--- src/rtl/cond_issue_pipe.sv ---
// Two-stage conditional-compare issue pipe: S1 latches the request, S2 holds the 0/1 result.
// Optional macro SIGNED_CMP_EN enables signed codes 110 (A<B) and 111 (A>=B).
module cond_issue_pipe #(
  parameter int WIDTH = 16
) (
  input  logic             clk,
  input  logic             rst,
  input  logic             in_valid,
  output logic             in_ready,
  input  logic [WIDTH-1:0] in_a,
  input  logic [WIDTH-1:0] in_b,
  input  logic [2:0]       in_code,
  output logic             out_valid,
  input  logic             out_ready,
  output logic [WIDTH-1:0] out_c,
  output logic [15:0]      true_count,
  output logic             busy
);

  typedef struct packed {
    logic [WIDTH-1:0] a;
    logic [WIDTH-1:0] b;
    logic [2:0]       code;
  } req_t;

  req_t             s1_q, s1_d;
  logic             s1_v_q, s1_v_d;
  logic             s2_v_q, s2_v_d;
  logic [WIDTH-1:0] s2_c_q, s2_c_d;
  logic [15:0]      cnt_q, cnt_d;
  logic             cond;
  logic             in_hs, out_hs, s2_load;

  always_comb begin
    cond = 1'b0;
    case (s1_q.code)
      3'b000: cond = (s1_q.a <= s1_q.b);
      3'b001: cond = (s1_q.a <  s1_q.b);
      3'b010: cond = (s1_q.a >= s1_q.b);
      3'b011: cond = (s1_q.a >  s1_q.b);
      3'b100: cond = (s1_q.a == s1_q.b);
      3'b101: cond = (s1_q.a != s1_q.b);
`ifdef SIGNED_CMP_EN
      3'b110: cond = ($signed(s1_q.a) <  $signed(s1_q.b));
      3'b111: cond = ($signed(s1_q.a) >= $signed(s1_q.b));
`else
      3'b110: cond = 1'b0;
      3'b111: cond = 1'b0;
`endif
      default: cond = 1'b0;
    endcase
  end

  always_comb begin
    out_hs   = s2_v_q & out_ready;
    s2_load  = s1_v_q & (~s2_v_q | out_hs);
    // Held low during reset so nothing is accepted into a stage being cleared.
    in_ready = ~rst & (~s1_v_q | s2_load);
    in_hs    = in_valid & in_ready;

    s1_d   = in_hs ? '{a: in_a, b: in_b, code: in_code} : s1_q;
    s1_v_d = in_hs | (s1_v_q & ~s2_load);
    s2_v_d = s2_load | (s2_v_q & ~out_hs);
    s2_c_d = s2_load ? WIDTH'(cond) : s2_c_q;

    cnt_d = cnt_q;
    if (out_hs && s2_c_q[0] && (cnt_q != 16'hFFFF))
      cnt_d = cnt_q + 16'd1;
  end

  always_ff @(posedge clk or posedge rst) begin
    if (rst) begin
      s1_q   <= '0;
      s1_v_q <= 1'b0;
      s2_v_q <= 1'b0;
      s2_c_q <= '0;
      cnt_q  <= '0;
    end else begin
      s1_q   <= s1_d;
      s1_v_q <= s1_v_d;
      s2_v_q <= s2_v_d;
      s2_c_q <= s2_c_d;
      cnt_q  <= cnt_d;
    end
  end

  assign out_valid  = s2_v_q;
  assign out_c      = s2_c_q;
  assign true_count = cnt_q;
  assign busy       = s1_v_q | s2_v_q;

endmodule

--- config.mk ---
export PLATFORM = ihp-sg13g2
export DESIGN_NAME = cond_issue_pipe
export DESIGN_NICKNAME = d
export VERILOG_FILES = /design/src/rtl/cond_issue_pipe.sv
export SDC_FILE = /design/constraint.sdc
export NUM_CORES = 1
export LEC_CHECK = 0
export BUFFER_PORTS_ARGS = -buffer_cell sg13g2_buf_4
export CAP_MARGIN = 20
export CORE_MARGIN = 24
export CORE_UTILIZATION = 48
export CTS_BUF_LIST = sg13g2_buf_2
export DETAILED_ROUTE_END_ITERATION = 16
export PLACE_DENSITY = 0.74
export SYNTH_ARGS = -nofsm -noshare
export SYNTH_HDL_FRONTEND = slang
export SYNTH_SLANG_ARGS = --single-unit
export TNS_END_PERCENT = 10
--- constraint.sdc ---
create_clock -name clk -period 2.8 [get_ports clk]
set_clock_uncertainty 0.2 [all_clocks]
set_input_delay 0.56 -clock clk [delete_from_list [all_inputs] [get_ports clk]]
set_output_delay 0.56 -clock clk [all_outputs]
set_load 0.005 [all_outputs]
==> results.ini, run 1 <==
[logic_synthesis]
ys_seq_area_share_pct = 55.5
postSynthAreaPerCell_um2 = 20.1
syn_inst = 237
synth_top_area_share_pct = 55.5
netlist_area_um2 = 4770
ys_seq_elements = 54
ys_warn_count = 1
yosys-top-cells-area = dfrbpq_1, mux2_1, xnor2_1
yosysUniqueCellTypes = 29
synth_area_leader_cell = dfrbpq_1

[clocking]
cts_setup_buffers = 0
tritoncts = built
clock-root-buffer = buf_2
post_cts_resized = 0
clk_path_buf_depth = 2
cts-htree-levels = 3
cts_buffers = 9
clk_latency_ns = 0.27
path_clk_slew_ns = 0.08
cts_sinks = 54
ctsHoldBuffers = 0

[timing]
hold_viol = 0
rsz0062_at_grt = no
drv_fanout = 0
period_minus_slack_ns = 1.77
finalMaxSlewViolations = 0
tns_ns = 0
worst_pin_slew_ns = 0.230
worst_hold_slack_ns = 0.107
setup_viol_count_final = 0
fmax_mhz = 564
max_slew_margin_pct = 90.8
period_share_pct = 63.4

[placement]
place_hpwl_um = 6570
globalplace.congestion = 0.526
place_area_um2 = 5660
port_buffers = 58
place_inst = 303

[setup_path]
critPathMaxFanout = 5
cp-startpoint = out_ready
worstPathArrival_ns = 1.01
r2r-start = out_valid$_DFF_PP0_
required_ns = 2.04
critPathKind = in2out
crit_path_start_kind = input port
endpoint_kind = output port

[global_route]
grt_pass1_wl_um = 12500
grt_max_degree = 9
grtUsageTotal_pct = 5.27
gr-total-overflow = 0
antenna_found_initial = 0
grt_pass1_vias = 1910

[floorplan]
die_x_um = 148
start_util_pct = 50.8
row_count = 25
core_um2 = 9390
die-area_um2 = 21800
chipHeight_um = 148
io_pins = 74
tap-cell-count = 0

[flow_run]
cap_violations = 0

[drt]
viasPerCell = 5.43
wirelength_um = 7970
drcViolationCount = 0
via_count = 1706
drt_iter0_markers = 82
post_drt_wl_per_cell_um = 25.4
firstDrtPassIters = 4
ant_nets = 0

[finish]
drive_above_1_share_pct = 22.9
layout.nets = 353
ff_latch_area_um2 = 2650
final_cells = 314
final_util_pct = 61.3
antenna_cells = 0
multi_input_area_um2 = 1930
fillers = 497
stdcell_area_um2 = 5750
synthToLayoutAreaGrowth_pct = 20.7

[pwr]
powerDensity_nw_per_um2 = 308
ir_worst_vdd_mv = 2.19
leakagePower_nw = 262

[outcome]
status = finished clean

[min_path]
hold_class = reg2reg
hp-start = true_count[8]$_DFFE_PP0P_

[cells in the final DEF (no fill, tap or decap), types with 2 or more instances in the layout]
| master | n |
|---|---|
| a21o_1 | 2 |
| a21oi_1 | 8 |
| a221oi_1 | 2 |
| and2_1 | 6 |
| and4_1 | 2 |
| buf_1 | 12 |
| buf_2 | 10 |
| buf_4 | 58 |
| dfrbpq_1 | 54 |
| inv_1 | 10 |
| mux2_1 | 36 |
| nand2_1 | 10 |
| nand2b_1 | 12 |
| nand3_1 | 11 |
| nand4_1 | 4 |
| nor2_1 | 5 |
| nor2b_1 | 11 |
| nor3_1 | 2 |
| o21ai_1 | 9 |
| or2_1 | 2 |
| tielo | 15 |
| xnor2_1 | 20 |
| xor2_1 | 6 |
[layout make-up]
cell class	instances	area share, %
sequential	54	46.0
multi-input combinational	155	33.5
timing repair buffer	71	16.3
tie	15	1.89
clock buffer	9	1.42
inverter	8	0.757
clock inverter	2	0.189
[per-layer routing]
metal / wire length (µm) / GRT usage, % / up-vias
Metal3: 3770 / 8.80 / 9
Metal5: 0 / 0 / -
Metal4: 53 / 0 / 0
Metal1: - / - / 972
Metal2: 4150 / 12.7 / 725
[state kept, by name (all words and copies together), names as in the netlist]
signal / cells
s1_q: 35
true_count: 16
out_valid: 1
s1_v_q: 1
out_c: 1
[power breakdown]
| part | internal (mW) | total (mW) | switching [mW] |
|---|---|---|---|
| clock | 0.0660 | 0.214 | 0.148 |
| combinational | 0.193 | 0.299 | 0.106 |
| sequential | 1.18 | 1.26 | 0.0777 |
[per-stage QoR]
step | total power, mW | setup slack (ns)
after floorplan | 1.46 | 0.886
after global placement | 1.57 | 0.785
after detailed placement | 1.58 | 0.723
after CTS | 1.78 | 1.02
after global routing | 1.85 | 0.941
final | 1.77 | 1.03
[cells by family after synthesis]
| kind of cell | count (synthesis) | share of synthesized area, % |
|---|---|---|
| AND/OR/NAND/NOR | 70 | 13.7 |
| flip-flops | 54 | 55.5 |
| multiplexers | 37 | 14.1 |
| buffers and inverters | 27 | 3.96 |
| XOR/XNOR | 26 | 7.92 |
| AO/OA/AOI/OAI | 22 | 4.61 |
| other | 1 | 0.152 |
[worst paths after layout]
kind                       slack (ns)                   endpoint  cells after the start
setup / recovery                 1.03                   in_ready                      5
min in group asynchronous        0.41       s1_q[34]$_DFFE_PP0P_                      2
max in group asynchronous        1.49       s1_q[19]$_DFFE_PP0P_                      4
setup reg to reg                 1.16       s1_q[26]$_DFFE_PP0P_                      7
hold / removal                   0.11  true_count[8]$_DFFE_PP0P_                      1
hold reg to reg                  0.11  true_count[8]$_DFFE_PP0P_                      1
[synth_stat cells (all sizes together)]
cell type,count
nor2,5
nor2b,12
a22oi,1
dfrbpq,54
a221oi,2
xnor2,20
nand2,10
and2,6
a21o,2
inv,8
nand3,11
nand2b,12
mux2,37
or2,2
and4,2
or3,1
a21oi,8
buf,19
nor4,2
o21ai,9
xor2,6
nand4,4
tielo,1
nor3,3
[worst max-delay path, stage by stage]
cell,delay (ns)
buf_4,0.07
nand2b_1,0.11
inv_1,0.05
a21oi_1,0.11
buf_4,0.12
Note: power is estimated with default switching activity, not from simulation.
==> inputs of run 2 (changes only) <==
--- a/config.mk
+++ b/config.mk
@@ -11,7 +11,7 @@
 export CORE_UTILIZATION = 48
 export CTS_BUF_LIST = sg13g2_buf_2
 export DETAILED_ROUTE_END_ITERATION = 16
-export PLACE_DENSITY = 0.74
+export PLACE_DENSITY = 0.77
 export SYNTH_ARGS = -nofsm -noshare
 export SYNTH_HDL_FRONTEND = slang
 export SYNTH_SLANG_ARGS = --single-unit
==> constraint.sdc (replaced) <==
create_clock -name clk -period 1.6 [get_ports clk]
set_clock_uncertainty 0.2 [all_clocks]
set_input_delay 0.32 -clock clk [delete_from_list [all_inputs] [get_ports clk]]
set_output_delay 0.32 -clock clk [all_outputs]
set_load 0.005 [all_outputs]
==> run 2 against run 1 <==
Net effect:
- total power grew 77%
- hold slack lost 0.073 ns
- non-clock buffer count grew 13
- register-to-register slack lost 1.0 ns
- global-route usage grew 0.24 points
- sequential share of layout area shrank 1.5 points
- critical path type is now reg2reg
- largest cell class unchanged
==> results.ini, run 2 (synthesis gave the netlist of run 1 again) <==
[outcome]
status = finished clean

[clocking]
clk_latency_ns = 0.26  ; about the same
path_clk_slew_ns = 0.08  ; about the same
cts_buffers = 9  ; unchanged
clock-root-buffer = buf_2
cts_sinks = 54  ; unchanged
clk_path_buf_depth = 2  ; unchanged
post_cts_resized = 0  ; unchanged
tritoncts = built
cts-htree-levels = 3  ; unchanged

[timing]
setup_viol_count_final = 0  ; unchanged
tns_ns = 0  ; unchanged
hold_viol = 0  ; unchanged
worst_pin_slew_ns = 0.212  ; -0.0179 ns
worst_hold_slack_ns = 0.0340  ; -0.0726 ns
finalMaxSlewViolations = 0  ; unchanged
drv_fanout = 0  ; unchanged
period_share_pct = 92.9
period_minus_slack_ns = 1.49
max_slew_margin_pct = 91.5  ; +0.71 points
fmax_mhz = 672
rsz0062_at_grt = no

[global_route]
grt_pass1_wl_um = 13100  ; +4.5%
antenna_found_initial = 0  ; unchanged
grt_pass1_vias = 1895  ; -0.79%
grt_max_degree = 9  ; unchanged
grtUsageTotal_pct = 5.51  ; +0.24 points
gr-total-overflow = 0  ; unchanged

[drt]
ant_nets = 0  ; unchanged
drcViolationCount = 0  ; unchanged
firstDrtPassIters = 4  ; unchanged
drt_iter0_markers = 79  ; -3.7%
viasPerCell = 5.31  ; -2.2%
wirelength_um = 8440  ; +5.9%
post_drt_wl_per_cell_um = 25.8  ; +1.7%
via_count = 1737  ; +1.8%

[finish]
multi_input_area_um2 = 1930  ; unchanged
largest_register_ffs = 35  ; unchanged
final_common_cell = buf_4
ff_latch_area_um2 = 2650  ; unchanged
antenna_cells = 0  ; unchanged
regMostFlops = s1_q
fillers = 481  ; -3.2%
drive_above_1_share_pct = 24.2  ; +1.2 points
synthToLayoutAreaGrowth_pct = 24.8
final_cell_mix = buf_4, dfrbpq_1, mux2_1
layout.nets = 366  ; +3.7%

[setup_path]
endpoint_kind = flop
required_ns = 1.54  ; -0.50 ns
critPathMaxFanout = 4  ; -1
crit_path_start_kind = flop
worstPathArrival_ns = 1.42  ; +0.41 ns
critPathKind = reg2reg

[floorplan]
die-area_um2 = 21800  ; unchanged
die_x_um = 148  ; unchanged
core_um2 = 9390  ; unchanged
io_pins = 74  ; unchanged
tap-cell-count = 0  ; unchanged
row_count = 25  ; unchanged
chipHeight_um = 148  ; unchanged
start_util_pct = 50.8  ; unchanged

[min_path]
hold_class = in2reg

[placement]
port_buffers = 58  ; unchanged
globalplace.congestion = 0.523  ; -0.65%
place_hpwl_um = 6930  ; +5.6%

[flow_run]
cap_violations = 0  ; unchanged

[pwr]
ir_worst_vdd_mv = 4.37  ; +100%
leakagePower_nw = 256  ; -2.3%
powerDensity_nw_per_um2 = 528  ; +71%

==> run 2: final timing paths <==
kind / start / to / slack (ns) / cells after the start
setup / recovery: s1_q[33]$_DFFE_PP0P_ / out_c[0]$_DFFE_PP0P_ / 0.11 / 8
hold / removal: in_a[15] / s1_q[34]$_DFFE_PP0P_ / 0.03 / 2
setup reg to reg: s1_q[33]$_DFFE_PP0P_ / out_c[0]$_DFFE_PP0P_ / 0.11 / 8
hold reg to reg: true_count[8]$_DFFE_PP0P_ / true_count[8]$_DFFE_PP0P_ / 0.11 / 1
max in group asynchronous: rst / s1_q[30]$_DFFE_PP0P_ / 0.75 / 4
min in group asynchronous: rst / s1_q[8]$_DFFE_PP0P_ / 0.26 / 3
==> run 2: worst max-delay path, cell delays in order, from the launching register on <==
cell and delay (ns):
dfrbpq_1 0.24, xnor2_1 0.11, nand4_1 0.12, buf_2 0.11, nor4_2 0.15, and2_1 0.12
a221oi_1 0.08, mux2_1 0.14, o21ai_1 0.08
==> run 2: final cells by class <==
class | instances | share of cell area, %
clock buffer | 9 | 1.37
sequential | 54 | 44.5
tie | 15 | 1.83
clock inverter | 2 | 0.183
multi-input combinational | 155 | 32.4
inverter | 8 | 0.763
timing repair buffer | 84 | 19.0
==> run 2: power breakdown <==
part           total (mW)  internal [mW]  switching, mW
Clock               0.384          0.116          0.268
Combinational       0.553          0.355          0.198
Sequential           2.20           2.07          0.137
==> run 2: per-layer routing <==
layer   wire, µm  GRT usage [%]
Metal2      4500           13.4
Metal3      3900           9.13
Metal4        35              0
Metal5         0              0
==> run 2: through the flow <==
stage	setup WS, ns	utilization [%]	instance area (µm²)	power (mW)	cells
CTS	0.0754	61.9	5810	3.15	318
finish	0.113	63.3	5950	3.14	327
global route	0.00125	63.3	5950	3.29	327
detailed placement	0.109	60.9	5720	2.78	307
global placement	0.136	60.9	5720	2.76	307
floorplan	0.178	-	4870	2.55	251
==> run 2: what timing repair did <==
item	CTS	global route
setup buffers	0	1
hold buffers	0	8
endpoints found under the hold margin	0	8
endpoints found under the setup margin	0	1
==> inputs of run 3 (changes only) <==
==> constraint.sdc (replaced) <==
create_clock -name clk -period 1.3 [get_ports clk]
set_clock_uncertainty 0.2 [all_clocks]
set_input_delay 0.26 -clock clk [delete_from_list [all_inputs] [get_ports clk]]
set_output_delay 0.26 -clock clk [all_outputs]
set_load 0.005 [all_outputs]
==> run 3 against run 2 <==
Net effect:
- the flow now finishes with violations (negative setup slack)
- clock power grew 21%
- design area grew 16%
- register-to-register slack lost 0.23 ns
- worst setup slack lost 0.23 ns
- flip-flop and latch count is the same
- critical path type unchanged
- critical endpoint unchanged
- largest cell class unchanged
==> results.ini, run 3 (synthesis gave the netlist of run 1 again) <==
[clocking]
clk_latency_ns = 0.26  ; about the same
clock-root-buffer = buf_2
cts_sinks = 54  ; unchanged
path_clk_slew_ns = 0.08  ; about the same
clk_path_buf_depth = 2  ; unchanged
tritoncts = built
cts-htree-levels = 3  ; unchanged
cts_buffers = 9  ; unchanged

[global_route]
gr-total-overflow = 0  ; unchanged
grt_pass1_vias = 2198  ; +16%
grt_pass1_wl_um = 14700  ; +12%
grt_max_degree = 9  ; unchanged
antenna_found_initial = 0  ; unchanged
grtUsageTotal_pct = 6.16  ; +0.66 points

[outcome]
violations = negative setup slack
status = finished, violations left

[placement]
port_buffers = 58  ; unchanged
place_area_um2 = 6190  ; +8.3%
place_inst = 367  ; +20%
globalplace.congestion = 0.528  ; +0.98%
place_hpwl_um = 7590  ; +9.4%

[setup_path]
critPathMaxFanout = 2  ; -2
worstPathArrival_ns = 1.36  ; -0.06 ns
endpoint_kind = flop
reg2reg_depth = 7  ; -1
cp_slowest_stage_delay_ns = 0.21  ; -0.03 ns
critPathKind = reg2reg
slowest_stage = dfrbpq_2
ff2ff_setup_slack_ns = -0.12  ; -0.23 ns
r2r-start = s1_q[18]$_DFFE_PP0P_
path_depth = 7  ; -1
cp-endpoint = out_c[0]$_DFFE_PP0P_
crit_family = simple AND/OR/NAND/NOR gates
cp-startpoint = s1_q[18]$_DFFE_PP0P_
crit_path_start_kind = flop
timing.rr.end = out_c[0]$_DFFE_PP0P_
crit_buf_inv = 0  ; -1
path_cells = xnor2_1 > nand4_1 > nor4_2 > and2_1 > a221oi_1 > mux2_1 > o21ai_1
required_ns = 1.24  ; -0.30 ns

[timing]
layout_setup_ws_ns = -0.118  ; -0.231 ns
worst_pin_slew_ns = 0.200  ; -0.0122 ns
max_slew_margin_pct = 92.0  ; +0.49 points
drv_fanout = 0  ; unchanged
fmax_mhz = 705  ; +4.9%
rsz0062_at_grt = yes
period_minus_slack_ns = 1.42  ; -0.0688 ns
hold_viol = 0  ; unchanged
finalMaxSlewViolations = 0  ; unchanged
period_share_pct = 109  ; +16 points
setup_viol_count_final = 5  ; +5

[floorplan]
io_pins = 74  ; unchanged
row_count = 25  ; unchanged
tap-cell-count = 0  ; unchanged
die_x_um = 148  ; unchanged
die-area_um2 = 21800  ; unchanged
chipHeight_um = 148  ; unchanged
core_um2 = 9390  ; unchanged
start_util_pct = 50.8  ; unchanged

[drt]
firstDrtPassIters = 4  ; unchanged
ant_nets = 0  ; unchanged
wirelength_um = 9570  ; +13%
viasPerCell = 5.07  ; -4.6%
drt_iter0_markers = 145  ; +84%
drcViolationCount = 0  ; unchanged
via_count = 2094  ; +21%
post_drt_wl_per_cell_um = 23.2  ; -10%

[finish]
largest_register_ffs = 35  ; unchanged
regMostFlops = s1_q
stdcell_area_um2 = 6880  ; +16%
antenna_cells = 0  ; unchanged
final_cells = 413  ; +26%
final_common_cell = buf_1
final_cell_mix = buf_1, buf_4, dfrbpq_1
synthToLayoutAreaGrowth_pct = 44.4
drive_above_1_share_pct = 22.8  ; -1.4 points
layout.nets = 452  ; +23%

[pwr]
leakagePower_nw = 220  ; -14%
ir_worst_vdd_mv = 6.12  ; +40%
powerDensity_nw_per_um2 = 589  ; +12%

[flow_run]
cap_violations = 0  ; unchanged

[min_path]
hold_class = in2reg

-- run 3: per-layer routing --
layer / up-vias / global-route usage (%) / wire (µm)
Metal1: 1179 / - / -
Metal2: 888 / 15.7 / 5380
Metal3: 27 / 9.60 / 4020
Metal4: 0 / 0.0843 / 174
Metal5: - / 0 / 0
-- run 3: timing repair --
action                                  4_1_cts  5_1_grt
setup buffers                                 0        0
pin swaps                                     9        6
resized for setup                             6        7
endpoints found under the setup margin       13       16
hold buffers                                 35        0
endpoints found under the hold margin        35        0
-- run 3: cell type report --
class / instances / area (µm²)
sequential: 54 / 2650
fill: 389 / 2510
timing repair buffer: 170 / 2040
multi-input combinational: 155 / 1950
tie: 15 / 109
clock buffer: 9 / 81.6
inverter: 8 / 47.2
clock inverter: 2 / 10.9
-- run 3: worst min-delay path by stage --
stage	from	to	slack [ns]	cells after the start
5_1_grt	in_valid	s1_v_q$_DFF_PP0_	0.07	4
2_1_floorplan	true_count[13]$_DFFE_PP0P_	true_count[13]$_DFFE_PP0P_	0.08	1
4_1_cts	in_valid	s1_v_q$_DFF_PP0_	0.09	4
3_3_place_gp	true_count[15]$_DFFE_PP0P_	true_count[15]$_DFFE_PP0P_	0.11	1
6_report	in_valid	s1_v_q$_DFF_PP0_	0.10	4
3_5_place_dp	true_count[15]$_DFFE_PP0P_	true_count[15]$_DFFE_PP0P_	0.11	1
-- run 3: worst reg2reg max path: cells and delay by family (launching register included) --
| family | cells | stage delay (ns) |
|---|---|---|
| AND/OR/NAND/NOR | 3 | 0.50 |
| flip-flops | 1 | 0.21 |
| AO/OA/AOI/OAI | 2 | 0.15 |
| multiplexers | 1 | 0.14 |
| XOR/XNOR | 1 | 0.09 |
-- run 3: where the power goes --
| group | switching [mW] | internal, mW | total [mW] |
|---|---|---|---|
| combinational | 0.366 | 0.575 | 0.941 |
| sequential | 0.103 | 2.55 | 2.65 |
| clock | 0.322 | 0.142 | 0.465 |
-- run 3: per-stage QoR --
stage / hold WS (ns) / setup WS, ns / setup TNS, ns / util, % / power, mW
finish: 0.104 / -0.118 / -0.207 / 73.3 / 4.06
global route: 0.0665 / -0.219 / -1.36 / 73.3 / 4.25
CTS: 0.0861 / -0.112 / -0.294 / 73.1 / 4.08
detailed placement: 0.113 / -0.100 / -0.411 / 65.9 / 3.56
global placement: 0.106 / -0.0573 / -0.180 / 65.9 / 3.53
floorplan: 0.0767 / -0.0619 / -1.16 / - / 3.14
